==> src/rtl/alu_pipe.sv <==
// Two-stage pipelined ALU with valid/ready handshakes on both sides.
// S1 holds the accepted operands/opcode; the result and flags are computed
// combinationally from S1 and captured into S2 when S1 advances. A persistent
// carry register supports multi-word ADC/SBC chains.
module alu_pipe #(
  parameter int WIDTH = 16,
  parameter int SHW   = 4
) (
  input  logic             clk,
  input  logic             rst,
  input  logic             in_valid,
  output logic             in_ready,
  input  logic [WIDTH-1:0] alu_a,
  input  logic [WIDTH-1:0] alu_b,
  input  logic [3:0]       alu_func,
  output logic             out_valid,
  input  logic             out_ready,
  output logic [WIDTH-1:0] alu_out,
  output logic             flag_z,
  output logic             flag_n,
  output logic             flag_c,
  output logic             flag_v,
  output logic             func_err
);

  logic             s1_valid_q, s1_valid_d;
  logic [WIDTH-1:0] s1_a_q, s1_a_d;
  logic [WIDTH-1:0] s1_b_q, s1_b_d;
  logic [3:0]       s1_func_q, s1_func_d;

  logic             s2_valid_q, s2_valid_d;
  logic [WIDTH-1:0] out_q, out_d;
  logic             z_q, z_d, n_q, n_d, c_q, c_d, v_q, v_d, err_q, err_d;
  logic             c_reg_q, c_reg_d;

  logic             s2_adv, in_acc;
  logic [WIDTH-1:0] res, bp;
  logic [WIDTH:0]   sum;
  logic [SHW-1:0]   sh;
  logic             cin, is_arith, fc, fv, ferr;

  // Handshake: S1 may take a new op when empty or when it moves into S2 this cycle
  assign s2_adv   = s1_valid_q && (!s2_valid_q || out_ready);
  assign in_ready = !rst && (!s1_valid_q || s2_adv);
  assign in_acc   = in_valid && in_ready;

  assign out_valid = s2_valid_q;
  assign alu_out   = out_q;
  assign flag_z    = z_q;
  assign flag_n    = n_q;
  assign flag_c    = c_q;
  assign flag_v    = v_q;
  assign func_err  = err_q;

  // Result and flags from the operation sitting in S1
  always_comb begin
    res      = '0;
    bp       = s1_b_q;
    cin      = 1'b0;
    is_arith = 1'b0;
    ferr     = 1'b0;
    fc       = 1'b0;
    fv       = 1'b0;
    sh       = s1_b_q[SHW-1:0];
    case (s1_func_q)
      4'd0:  res = s1_b_q;
      4'd1:  is_arith = 1'b1;
      4'd2:  begin is_arith = 1'b1; bp = ~s1_b_q; cin = 1'b1;    end
      4'd3:  res = s1_a_q & s1_b_q;
      4'd4:  res = s1_a_q | s1_b_q;
      4'd5:  res = s1_a_q << sh;
      4'd6:  res = s1_a_q >> sh;
      4'd7:  res = s1_a_q ^ s1_b_q;
      4'd8:  res = $unsigned($signed(s1_a_q) >>> sh);
      4'd9:  begin is_arith = 1'b1; cin = c_reg_q;                end
      4'd10: begin is_arith = 1'b1; bp = ~s1_b_q; cin = c_reg_q; end
      4'd11: res = ~s1_a_q;
      default: ferr = 1'b1;
    endcase
    sum = {1'b0, s1_a_q} + {1'b0, bp} + {{WIDTH{1'b0}}, cin};
    if (is_arith) begin
      res = sum[WIDTH-1:0];
      fc  = sum[WIDTH];
      fv  = (s1_a_q[WIDTH-1] == bp[WIDTH-1]) && (res[WIDTH-1] != s1_a_q[WIDTH-1]);
    end
  end

  // Next-state for both pipeline stages and the chain carry
  always_comb begin
    s1_valid_d = s1_valid_q;
    s1_a_d     = s1_a_q;
    s1_b_d     = s1_b_q;
    s1_func_d  = s1_func_q;
    s2_valid_d = s2_valid_q;
    out_d      = out_q;
    z_d        = z_q;
    n_d        = n_q;
    c_d        = c_q;
    v_d        = v_q;
    err_d      = err_q;
    c_reg_d    = c_reg_q;

    if (in_acc) begin
      s1_valid_d = 1'b1;
      s1_a_d     = alu_a;
      s1_b_d     = alu_b;
      s1_func_d  = alu_func;
    end else if (s2_adv) begin
      s1_valid_d = 1'b0;
    end

    if (s2_adv) begin
      s2_valid_d = 1'b1;
      out_d      = res;
      z_d        = (res == '0);
      n_d        = res[WIDTH-1];
      c_d        = fc;
      v_d        = fv;
      err_d      = ferr;
      if (is_arith) c_reg_d = fc;
    end else if (s2_valid_q && out_ready) begin
      s2_valid_d = 1'b0;
    end
  end

  // State registers with synchronous reset
  always_ff @(posedge clk) begin
    if (rst) begin
      s1_valid_q <= 1'b0;
      s1_a_q     <= '0;
      s1_b_q     <= '0;
      s1_func_q  <= '0;
      s2_valid_q <= 1'b0;
      out_q      <= '0;
      z_q        <= 1'b0;
      n_q        <= 1'b0;
      c_q        <= 1'b0;
      v_q        <= 1'b0;
      err_q      <= 1'b0;
      c_reg_q    <= 1'b0;
    end else begin
      s1_valid_q <= s1_valid_d;
      s1_a_q     <= s1_a_d;
      s1_b_q     <= s1_b_d;
      s1_func_q  <= s1_func_d;
      s2_valid_q <= s2_valid_d;
      out_q      <= out_d;
      z_q        <= z_d;
      n_q        <= n_d;
      c_q        <= c_d;
      v_q        <= v_d;
      err_q      <= err_d;
      c_reg_q    <= c_reg_d;
    end
  end

endmodule

==> config.mk <==
export PLATFORM = ihp-sg13g2
export DESIGN_NAME = alu_pipe
export DESIGN_NICKNAME = d
export VERILOG_FILES = /design/src/rtl/alu_pipe.sv
export SDC_FILE = /design/constraint.sdc
export NUM_CORES = 1
export LEC_CHECK = 0
export BUFFER_PORTS_ARGS = -buffer_cell sg13g2_buf_2
export CAP_MARGIN = 10
export CELL_PAD_IN_SITES_DETAIL_PLACEMENT = 1
export CELL_PAD_IN_SITES_GLOBAL_PLACEMENT = 1
export CORE_UTILIZATION = 52
export CTS_BUF_LIST = sg13g2_buf_16
export DETAILED_ROUTE_END_ITERATION = 6
export GPL_ROUTABILITY_DRIVEN = 0
export GPL_TIMING_DRIVEN = 0
export HOLD_SLACK_MARGIN = 0.06
export PLACE_DENSITY = 0.95
export SKIP_CTS_REPAIR_TIMING = 1
export SLEW_MARGIN = 10
export SYNTH_ARGS = -nofsm -noshare
export SYNTH_HDL_FRONTEND = slang
export SYNTH_SLANG_ARGS = --single-unit
==> constraint.sdc <==
create_clock -name clk -period 4.1 [get_ports clk]
set_input_delay 0.82 -clock clk [delete_from_list [all_inputs] [get_ports clk]]
set_output_delay 0.82 -clock clk [all_outputs]
set_load 0.005 [all_outputs]
==> out/summary.txt, run 1 <==
RUN STATUS
------------------------------------------------------------------------------------------
Status                                                                        finished, violations left
Violations in the final reports                                               fanout limit

FLOORPLAN
------------------------------------------------------------------------------------------
Die X-Extent                                                                        189 µm
Core Region                                                                      23200 µm²
Die Outline Area                                                                 35800 µm²
Effective utilization at floorplan                                                   53.3%
Well-tap cell count                                                                      0
# rows                                                                                  40
Die boundary height                                                                 189 µm
Total I/O pin count                                                                     63

WORST SETUP PATH
------------------------------------------------------------------------------------------
Worst reg-to-reg path cell count                                                        19
Worst path arrival time                                                            3.95 ns
Req. time, crit path                                                               4.21 ns
Classification of the worst setup path                                          reg -> reg
Critical Path Start Type                                                              flop
Setup crit end kind                                                                   flop
Critical-path maximum fanout                                                             8

SYNTHESIS
------------------------------------------------------------------------------------------
Post-synthesis sequential element count                                                 59
Post-Synthesis Mean Instance Area                                                 12.4 µm²
Synthesized instance count                                                             998
Number of different library cells in the post-synthesis netlist                         37
Yosys warns                                                                              1
Mapped cell area                                                                 12400 µm²
Part of the Yosys area used for sequential elements                                  23.3%

STA
------------------------------------------------------------------------------------------
Final critical-path required period                                                3.85 ns
Number of pins with negative max-slew slack in the final report                          0
Setup TNS                                                                             0 ns
Setup repair after global routing missed its margin                                  false
Max_slew headroom                                                                    68.5%
Number of failing hold endpoints at the final stage                                      0
Slew at the pin closest to its max-slew limit                                     0.790 ns
Final setup fails                                                                        0
Max-fanout violation count                                                               1
Maximum clock frequency                                                          0.260 GHz
Final period utilization                                                             93.8%
Setup Skew                                                                       0.0172 ns

PLACED DESIGN
------------------------------------------------------------------------------------------
Number of buffers added on ports                                                        61
Cell Count Post-Placement                                                             1204
Sum of net half-perimeters after detailed placement                               36600 µm

GLOBAL ROUTE
------------------------------------------------------------------------------------------
Peak-usage layer in the global routing report                                       Metal2
Metal4 Track Usage GR                                                                5.45%
Maximum number of pins on one net before global-route repair                            17
Number of antenna violations at the first check in global routing                        0
Wire length of the first global-routing pass                                      75600 µm
Via count of the first global-routing pass                                            9172
Metal2 track demand over resource in global routing                                  45.4%
Total routing resource utilization after global routing                              19.2%
Overall overflow remaining after global route                                            0
GR Metal3 Demand/Resource                                                            28.0%

RUN
------------------------------------------------------------------------------------------
Max capacitance violation total                                                          0

FINAL LAYOUT
------------------------------------------------------------------------------------------
Cell Count, Final, Fillers Out                                                        1226
Number of diodes                                                                         0
Number of nets in the finished design                                                 1263
Share of cells above drive strength 1                                                8.89%
Area grow syn2layout                                                                 19.4%
Core Util, Final                                                                     63.7%

ROUTING
------------------------------------------------------------------------------------------
Detailed-routing iteration count for the pre-antenna-repair pass                         5
Wire length per cell                                                               42.1 µm
Total routed wire length on the Metal2 layer                                      20800 µm
Vias per cell                                                                         7.89
Length of routed Metal3 wiring                                                    20800 µm
Final wirelength                                                                  51600 µm
Amount of wire on Metal4 after detailed routing                                    8700 µm
Vias                                                                                  9678
Remaining antenna violation count after routing                                          0
Number of design rule violations left after detail routing                               0
Number of violations reported at the end of detailed-routing iteration 0              1393

PWR
------------------------------------------------------------------------------------------
Net switching power figure                                                          737 µW
Clock share of power                                                                 35.4%
Portion of total power attributed to combinational logic                             29.7%
Power per unit of standard cell area                                            163 nW/µm²
Switching share of total power                                                       30.5%
Worst supply voltage drop on vdd                                                   4850 µV
Cell-internal power                                                                1.68 mW
Flop pwr share                                                                       34.8%
Leakage power figure                                                                454 nW

CLOCK TREE
------------------------------------------------------------------------------------------
Clock latency at the later pin of the worst-skew pair                              0.23 ns
Clock root buffer                                                             sg13g2_buf_16
Largest buffer count on any clock path                                                   2
TritonCTS buffer count                                                                  17
CTS Sinks                                                                               59
Max H-tree Level                                                                         4
TritonCTS clock tree                                                                 built
Clock edge transition at the registers on the reported setup and hold paths        0.02 ns

MIN PATH
------------------------------------------------------------------------------------------
Class of the most critical hold timing path                                     reg -> reg
Worst hold path depth                                                                    2

[metrics by stage]
step	setup WS, ns	hold WS (ns)	cell area [µm²]	total power [mW]
floorplan	1.67	0.274	12800	1.26
global placement	0.950	0.283	13400	1.43
detailed placement	0.503	0.284	14000	1.49
CTS	0.450	0.295	14800	2.38
global route	0.184	0.311	14800	2.48
finish	0.255	0.292	14800	2.41
[state kept, by name, indices dropped and copies added, names as in the netlist]
signal / cells
s1_b_q: 16
s1_valid_q: 1
s1_func_q: 4
flag_z: 1
flag_v: 1
c_reg_q: 1
out_valid: 1
alu_out: 16
func_err: 1
flag_c: 1
s1_a_q: 16
[kinds of logic (layout without fill, tap and decap cells)]
group           Yosys count  count (layout)  share of synthesized area, %
compound gates          265             265                          22.1
xor+xnor                 57              57                          6.68
buf+inv                 144             314                          9.07
flops                    59              59                          23.3
mux                      56              56                          9.66
other cells               1              59                        0.0586
simple gates            416             416                          29.1
[cell usage in the layout, fill, tap and decap left out, types with 17 or more instances in the layout]
| cell type | instances |
|---|---|
| sg13g2_dfrbpq_1 | 59 |
| sg13g2_a22oi_1 | 25 |
| sg13g2_nor2b_1 | 17 |
| sg13g2_a21oi_1 | 81 |
| sg13g2_mux2_1 | 47 |
| sg13g2_buf_16 | 17 |
| sg13g2_o21ai_1 | 93 |
| sg13g2_xnor2_1 | 41 |
| sg13g2_and2_1 | 17 |
| sg13g2_inv_1 | 34 |
| sg13g2_buf_2 | 76 |
| sg13g2_a21o_1 | 42 |
| sg13g2_nor2_1 | 94 |
| sg13g2_tiehi | 59 |
| sg13g2_nand2b_1 | 22 |
| sg13g2_buf_1 | 177 |
| sg13g2_nor3_1 | 63 |
| sg13g2_nand2_1 | 109 |
| sg13g2_a221oi_1 | 24 |
| sg13g2_nand3_1 | 29 |
[final cells by class]
type	count	area, µm²
fillers	1743	8440
multi-input cells	794	8360
flip-flops and latches	59	2890
repair buffers	148	1180
plain buffers	113	951
clock buffers	17	771
tie cells	59	428
inverters	31	172
clock inverters	5	27.2
[path summary, 6_finish.rpt]
kind | end | slack, ns | start
worst min register to register | flag_v | 0.29 | flag_v
worst min-delay path | flag_v | 0.29 | flag_v
worst max register to register | flag_z | 0.25 | s1_func_q[1]
worst max-delay path | flag_z | 0.25 | s1_func_q[1]
[synth_stat cells, drive strengths merged]
library cell  instances  share of area (%)
nor2b                19                1.5
o21ai                93                6.8
and4                  5               0.59
or3                   2               0.21
nand2b               23                1.7
buf                 113                7.7
inv                  31                1.4
nand3                29                2.1
nor2                 95                5.6
nand4                 8               0.70
a22oi                25                2.2
and2                 17                1.2
nor3                 63                4.6
dfrbpq               59                 23
xnor2                41                4.8
a221oi               24                2.8
and3                  8               0.82
nor4                 17                1.6
a21o                 42                4.3
nand2               110                6.5
or2                   7               0.51
a21oi                81                5.9
mux4                  9                2.8
mux2                 47                6.9
or4                   8               0.94
nand3b                5               0.51
tiehi                 1              0.059
xor2                 16                1.9
[power groups by stage]
stage	Combinational, mW	Sequential (mW)	Clock, mW
after detailed placement	0.647	0.845	0
after CTS	0.679	0.840	0.858
final	0.717	0.841	0.856
after floorplan	0.425	0.840	0
after global routing	0.750	0.843	0.885
after global placement	0.584	0.843	0
[routing by layer]
metal | share of wire [%] | vias up
Metal3 | 40 | 1098
Metal1 | - | 3931
Metal4 | 17 | 141
Metal5 | 2.5 | -
Metal2 | 40 | 4508
[critical path, cell delays in order (launching register included)]
cell             delay [ns]
sg13g2_dfrbpq_1        0.19
sg13g2_buf_8           0.09
sg13g2_buf_1           0.21
sg13g2_nand2b_1        0.15
sg13g2_buf_8           0.12
sg13g2_buf_1           0.17
sg13g2_nor2_2          0.25
sg13g2_buf_2           0.20
sg13g2_buf_1           0.27
sg13g2_buf_1           0.17
sg13g2_buf_1           0.25
sg13g2_buf_2           0.17
sg13g2_buf_1           0.26
sg13g2_xnor2_1         0.27
sg13g2_o21ai_1         0.15
sg13g2_a22oi_1         0.11
sg13g2_nand4_1         0.25
sg13g2_nor4_2          0.16
sg13g2_and4_1          0.19
sg13g2_a21o_1          0.10
No activity file was read; power rests on OpenSTA's default activity.
==> run 2: changes to the inputs <==
--- a/config.mk
+++ b/config.mk
@@ -9,12 +9,14 @@
 export CAP_MARGIN = 10
 export CELL_PAD_IN_SITES_DETAIL_PLACEMENT = 1
 export CELL_PAD_IN_SITES_GLOBAL_PLACEMENT = 1
+export CORE_ASPECT_RATIO = 1.25
 export CORE_UTILIZATION = 52
 export CTS_BUF_LIST = sg13g2_buf_16
 export DETAILED_ROUTE_END_ITERATION = 6
 export GPL_ROUTABILITY_DRIVEN = 0
 export GPL_TIMING_DRIVEN = 0
 export HOLD_SLACK_MARGIN = 0.06
+export MAX_ROUTING_LAYER = Metal4
 export PLACE_DENSITY = 0.95
 export SKIP_CTS_REPAIR_TIMING = 1
 export SLEW_MARGIN = 10
==> out/summary.txt, run 2 (synthesized netlist as in run 1, its figures left out) <==
WORST SETUP PATH
------------------------------------------------------------------------------------------
Critical-path cell with the highest stage delay                               sg13g2_a221oi_1
Series of cell instances along the critical path                              buf_8 > buf_1 > nand2b_1 > buf_8 > buf_1 > nor2_2 > mux2_1 > buf_2 > or3_1 > buf_4 > a221oi_1 > buf_8 > buf_1 > nand2b_2 > nor2_1 > or4_1 > or4_1 > nor4_2 > and4_1 > a21o_1
Worst path arrival time                                                            3.77 ns   -0.18 ns
CP top delay family                                                           simple AND/OR/NAND/NOR gates
Worst path buffer plus inverter count                                                    8   -2
Req. time, crit path                                                               4.20 ns   about the same
Critical-path maximum fanout                                                             8   unchanged
Classification of the worst setup path                                          reg -> reg
Critical Path Start Type                                                              flop
Setup crit end kind                                                                   flop
Crit path largest cell delay                                                       0.32 ns   +0.05 ns

CLOCK TREE
------------------------------------------------------------------------------------------
CTS Sinks                                                                               59   unchanged
Clock edge transition at the registers on the reported setup and hold paths        0.02 ns   about the same
Clock root buffer                                                             sg13g2_buf_16
TritonCTS clock tree                                                                 built
Max H-tree Level                                                                         4   unchanged
Clock latency at the later pin of the worst-skew pair                              0.22 ns   about the same
Largest buffer count on any clock path                                                   2   unchanged
TritonCTS buffer count                                                                  17   unchanged

FINAL LAYOUT
------------------------------------------------------------------------------------------
Share of cells above drive strength 1                                                8.89%   unchanged
Most frequent cells in the layout                                             sg13g2_buf_1 (177), sg13g2_nand2_1 (109), sg13g2_nor2_1 (94), sg13g2_o21ai_1 (93), sg13g2_a21oi_1 (81)
Number of nets in the finished design                                                 1263   unchanged
Cell Count, Final, Fillers Out                                                        1226   unchanged
Area grow syn2layout                                                                 19.4%   unchanged
Number of diodes                                                                         0   unchanged
Leading cell type in the layout, fill and taps excluded                       sg13g2_buf_1
Core Util, Final                                                                     63.3%   -0.35 points

PLACED DESIGN
------------------------------------------------------------------------------------------
Sum of net half-perimeters after detailed placement                               35100 µm   -4.1%
Number of buffers added on ports                                                        61   unchanged
Cell Count Post-Placement                                                             1204   unchanged

ROUTING
------------------------------------------------------------------------------------------
Vias per cell                                                                         7.60   -3.7%
Number of design rule violations left after detail routing                               0   unchanged
Vias                                                                                  9322   -3.7%
Number of violations reported at the end of detailed-routing iteration 0              1203   -14%
Detailed-routing iteration count for the pre-antenna-repair pass                         5   unchanged
Remaining antenna violation count after routing                                          0   unchanged
Final wirelength                                                                  47600 µm   -7.9%
Wire length per cell                                                               38.8 µm   -7.9%

STA
------------------------------------------------------------------------------------------
Final critical-path required period                                                3.67 ns   -0.178 ns
Slew at the pin closest to its max-slew limit                                     0.690 ns   -0.0999 ns
Number of pins with negative max-slew slack in the final report                          0   unchanged
Maximum clock frequency                                                          0.273 GHz   +4.9%
Number of failing hold endpoints at the final stage                                      0   unchanged
Max_slew headroom                                                                    72.5%   +4.0 points
Worst hold slack                                                                  0.304 ns   +0.0114 ns
Setup repair after global routing missed its margin                                  false
Setup TNS                                                                             0 ns   unchanged
Final setup fails                                                                        0   unchanged
Setup Skew                                                                      0.00852 ns   -0.00864 ns
Final period utilization                                                             89.4%   -4.3 points
Max-fanout violation count                                                               1   unchanged

GLOBAL ROUTE
------------------------------------------------------------------------------------------
Total routing resource utilization after global routing                              24.8%   +5.6 points
Wire length of the first global-routing pass                                      69800 µm   -7.6%
Number of antenna violations at the first check in global routing                        0   unchanged
Via count of the first global-routing pass                                            8822   -3.8%
Overall overflow remaining after global route                                            0   unchanged
Maximum number of pins on one net before global-route repair                            17   unchanged

FLOORPLAN
------------------------------------------------------------------------------------------
Well-tap cell count                                                                      0   unchanged
Die Outline Area                                                                 35900 µm²   +0.19%
# rows                                                                                  45   +13%
Die boundary height                                                                 208 µm   +9.6%
Core Region                                                                      23400 µm²   +0.55%
Effective utilization at floorplan                                                   53.0%   -0.29 points
Total I/O pin count                                                                     63   unchanged
Die X-Extent                                                                        173 µm   -8.6%

RUN STATUS
------------------------------------------------------------------------------------------
Status                                                                        finished, violations left
Violations in the final reports                                               fanout limit

PWR
------------------------------------------------------------------------------------------
Power per unit of standard cell area                                            162 nW/µm²   -0.84%
Leakage power figure                                                                458 nW   +0.87%
Worst supply voltage drop on vdd                                                   3610 µV   -26%
Post-layout power                                                                  2.39 mW   -0.84%

RUN
------------------------------------------------------------------------------------------
Max capacitance violation total                                                          0   unchanged

MIN PATH
------------------------------------------------------------------------------------------
Class of the most critical hold timing path                                     reg -> reg

run 2: cell counts in the layout (fill, tap and decap cells not counted):
Identical to the previous run, type by type.
run 2: worst register-to-register path, stage delays in order (launching register included):
cell and delay (ns):
sg13g2_dfrbpq_1 0.18, sg13g2_buf_8 0.08, sg13g2_buf_1 0.21, sg13g2_nand2b_1 0.14, sg13g2_buf_8 0.11, sg13g2_buf_1 0.17
sg13g2_nor2_2 0.23, sg13g2_mux2_1 0.21, sg13g2_buf_2 0.11, sg13g2_or3_1 0.15, sg13g2_buf_4 0.09, sg13g2_a221oi_1 0.32
sg13g2_buf_8 0.17, sg13g2_buf_1 0.18, sg13g2_nand2b_2 0.17, sg13g2_nor2_1 0.07, sg13g2_or4_1 0.26, sg13g2_or4_1 0.24
sg13g2_nor4_2 0.15, sg13g2_and4_1 0.20, sg13g2_a21o_1 0.11
run 2: path summary, 6_finish.rpt:
| path | startpoint | endpoint | slack (ns) | depth (start not counted) |
|---|---|---|---|---|
| min | alu_out[7] | alu_out[7] | 0.30 | 2 |
| max reg2reg | s1_func_q[1] | flag_z | 0.43 | 20 |
| min reg2reg | alu_out[7] | alu_out[7] | 0.30 | 2 |
| max | s1_func_q[1] | flag_z | 0.43 | 20 |
run 2: final cells by class:
type | instances | area, µm²
Clock buffer | 17 | 771
Fill cell | 1795 | 8570
Tie cell | 59 | 428
Buffer | 113 | 951
Multi-Input combinational cell | 794 | 8360
Sequential cell | 59 | 2890
Inverter | 31 | 172
Timing Repair Buffer | 148 | 1180
Clock inverter | 5 | 27.2
run 2: stage by stage:
step           setup slack, ns  cell area, µm²
2_1_floorplan             1.67           12800
3_3_place_gp              1.11           13400
3_5_place_dp             0.586           14000
4_1_cts                  0.501           14800
5_1_grt                  0.267           14800
6_report                 0.433           14800
run 2: per-layer routing:
metal / routed length (µm) / global-route usage (%)
Metal2: 20600 / 45.3
Metal3: 18800 / 23.9
Metal4: 8150 / 5.55
Metal5: 0 / -
run 2: report_power, final:
group	total (mW)	internal (mW)	switching, mW
Sequential	0.840	0.826	0.0137
Clock	0.859	0.601	0.258
Combinational	0.695	0.250	0.445
Total	2.39	1.68	0.717
==> run 3: changes to the inputs <==
--- a/config.mk
+++ b/config.mk
@@ -9,9 +9,10 @@
 export CAP_MARGIN = 10
 export CELL_PAD_IN_SITES_DETAIL_PLACEMENT = 1
 export CELL_PAD_IN_SITES_GLOBAL_PLACEMENT = 1
-export CORE_ASPECT_RATIO = 1.25
+export CORE_ASPECT_RATIO = 0.8
 export CORE_UTILIZATION = 52
 export CTS_BUF_LIST = sg13g2_buf_16
+export CTS_CLUSTER_SIZE = 6
 export DETAILED_ROUTE_END_ITERATION = 6
 export GPL_ROUTABILITY_DRIVEN = 0
 export GPL_TIMING_DRIVEN = 0
==> out/summary.txt, run 3 (synthesized netlist as in run 1, its figures left out) <==
FINAL LAYOUT
------------------------------------------------------------------------------------------
Number of diodes                                                                         0   unchanged
Number of nets in the finished design                                                 1263   unchanged
Cell Count, Final, Fillers Out                                                        1226   unchanged
Most frequent cells in the layout                                             sg13g2_buf_1 (177), sg13g2_nand2_1 (109), sg13g2_nor2_1 (94), sg13g2_o21ai_1 (93), sg13g2_a21oi_1 (81)
Area grow syn2layout                                                                 19.4%   unchanged
Final std cell area, no fill                                                     14800 µm²   unchanged
Leading cell type in the layout, fill and taps excluded                       sg13g2_buf_1
Share of cells above drive strength 1                                                8.89%   unchanged

WORST SETUP PATH
------------------------------------------------------------------------------------------
Classification of the worst setup path                                          reg -> reg
R2r setup slk                                                                      0.15 ns   -0.29 ns
Worst path arrival time                                                            4.05 ns   +0.28 ns
Cell seen most often among critical-path stages                               sg13g2_buf_1
Stages on worst setup path                                                              19   -5.0%
Critical-path maximum fanout                                                             8   unchanged
Worst reg2reg path startpoint                                                 s1_func_q[1]
Series of cell instances along the critical path                              buf_8 > buf_1 > nand2b_1 > buf_8 > buf_1 > nor2_2 > buf_2 > buf_1 > buf_1 > buf_1 > buf_2 > buf_1 > xnor2_1 > xnor2_1 > a21o_1 > or4_1 > nor4_2 > and4_1 > a21o_1
Critical-path cell with the highest stage delay                               sg13g2_buf_1
Crit path from                                                                s1_func_q[1]
Req. time, crit path                                                               4.19 ns   about the same
Capturing element of the worst setup path                                           flag_z
Worst path buffer plus inverter count                                                   10   +2
Worst reg-to-reg path cell count                                                        19   -5.0%
CP top delay family                                                           buffers and inverters
Worst reg2reg path endpoint                                                         flag_z
Crit path largest cell delay                                                       0.33 ns   about the same
Setup crit end kind                                                                   flop
Critical Path Start Type                                                              flop

GLOBAL ROUTE
------------------------------------------------------------------------------------------
Maximum number of pins on one net before global-route repair                            17   unchanged
Total routing resource utilization after global routing                              24.4%   -0.39 points
Via count of the first global-routing pass                                            9058   +2.7%
Wire length of the first global-routing pass                                      71600 µm   +2.6%
Number of antenna violations at the first check in global routing                        0   unchanged
Overall overflow remaining after global route                                            0   unchanged

STA
------------------------------------------------------------------------------------------
Number of failing hold endpoints at the final stage                                      0   unchanged
Setup repair after global routing missed its margin                                  false
Setup TNS                                                                             0 ns   unchanged
Max-fanout violation count                                                               1   unchanged
Setup Skew                                                                       0.0100 ns   +0.00153 ns
Max_slew headroom                                                                    68.3%   -4.2 points
Number of pins with negative max-slew slack in the final report                          0   unchanged
Maximum clock frequency                                                          0.253 GHz   -7.3%
Final period utilization                                                             96.4%   +7.0 points
Slew at the pin closest to its max-slew limit                                     0.794 ns   +0.105 ns
Worst hold slack                                                                  0.294 ns   -0.00953 ns
Final critical-path required period                                                3.95 ns   +0.287 ns
Final setup fails                                                                        0   unchanged

CLOCK TREE
------------------------------------------------------------------------------------------
Clock latency at the later pin of the worst-skew pair                              0.22 ns   about the same
CTS Sinks                                                                               59   unchanged
Clock root buffer                                                             sg13g2_buf_16
TritonCTS clock tree                                                                 built
Max H-tree Level                                                                         4   unchanged
TritonCTS buffer count                                                                  17   unchanged
Largest buffer count on any clock path                                                   2   unchanged
Clock edge transition at the registers on the reported setup and hold paths        0.02 ns   about the same

PLACED DESIGN
------------------------------------------------------------------------------------------
Post-detailed-placement cell area                                                14000 µm²   unchanged
Number of buffers added on ports                                                        61   unchanged
Sum of net half-perimeters after detailed placement                               35600 µm   +1.5%
Cell Count Post-Placement                                                             1204   unchanged

FLOORPLAN
------------------------------------------------------------------------------------------
Die X-Extent                                                                        208 µm   +20%
# rows                                                                                  36   -20%
Die Outline Area                                                                 35900 µm²   unchanged
Die boundary height                                                                 173 µm   -17%
Core Region                                                                      23400 µm²   +0.14%
Total I/O pin count                                                                     63   unchanged
Well-tap cell count                                                                      0   unchanged
Effective utilization at floorplan                                                   52.9%   -0.074 points

MIN PATH
------------------------------------------------------------------------------------------
Class of the most critical hold timing path                                     reg -> reg
Worst hold path depth                                                                    2   unchanged

RUN STATUS
------------------------------------------------------------------------------------------
Status                                                                        finished, violations left
Violations in the final reports                                               fanout limit

PWR
------------------------------------------------------------------------------------------
Worst supply voltage drop on vdd                                                   7380 µV   +100%
Leakage power figure                                                                460 nW   +0.52%
Post-layout power                                                                  2.39 mW   -0.20%
Power per unit of standard cell area                                            162 nW/µm²   -0.20%

ROUTING
------------------------------------------------------------------------------------------
Remaining antenna violation count after routing                                          0   unchanged
Vias                                                                                  9249   -0.78%
Detailed-routing iteration count for the pre-antenna-repair pass                         5   unchanged
Number of design rule violations left after detail routing                               0   unchanged
Number of violations reported at the end of detailed-routing iteration 0              1194   -0.75%
Wire length per cell                                                               39.0 µm   +0.51%
Vias per cell                                                                         7.54   -0.78%
Final wirelength                                                                  47800 µm   +0.51%

RUN
------------------------------------------------------------------------------------------
Max capacitance violation total                                                          0   unchanged

==> run 3: cell counts in the layout (fill, tap and decap cells not counted) <==
Identical to the previous run, type by type.
==> run 3: worst min-delay path, cell delays in order, from the launching register on <==
cell             delay, ns
sg13g2_dfrbpq_1       0.17
sg13g2_nand3_1        0.04
sg13g2_o21ai_1        0.04
==> run 3: final cells by class <==
cell class	instances	area [µm²]
fill	1761	8600
timing repair buffer	148	1180
buffer	113	951
clock inverter	5	27.2
sequential	59	2890
tie	59	428
clock buffer	17	771
multi-input combinational	794	8360
inverter	31	172
==> run 3: worst min path at each step <==
stage | from | slack, ns | to
CTS | flag_v | 0.30 | flag_v
global placement | flag_v | 0.28 | flag_v
global route | flag_v | 0.31 | flag_v
finish | flag_v | 0.29 | flag_v
floorplan | flag_v | 0.27 | flag_v
detailed placement | flag_v | 0.28 | flag_v
==> run 3: layer usage <==
| layer | up-vias | track usage (%) | wire [µm] |
|---|---|---|---|
| Metal1 | 3938 | - | - |
| Metal2 | 4353 | 40.9 | 19600 |
| Metal3 | 958 | 30.2 | 22400 |
| Metal4 | 0 | 0.819 | 5860 |
| Metal5 | - | - | 0 |
==> run 3: stage by stage <==
step                      util [%]  worst slack, ns
after floorplan                  -             1.67
after detailed placement      59.8            0.445
after CTS                     63.2            0.292
final                         63.2            0.146
after global placement        57.1             1.04
after global routing          63.2          0.00964
==> run 3: power by group <==
group	internal (mW)	total, mW	switching, mW
Sequential	0.826	0.841	0.0145
Combinational	0.250	0.705	0.454
Clock	0.600	0.844	0.243
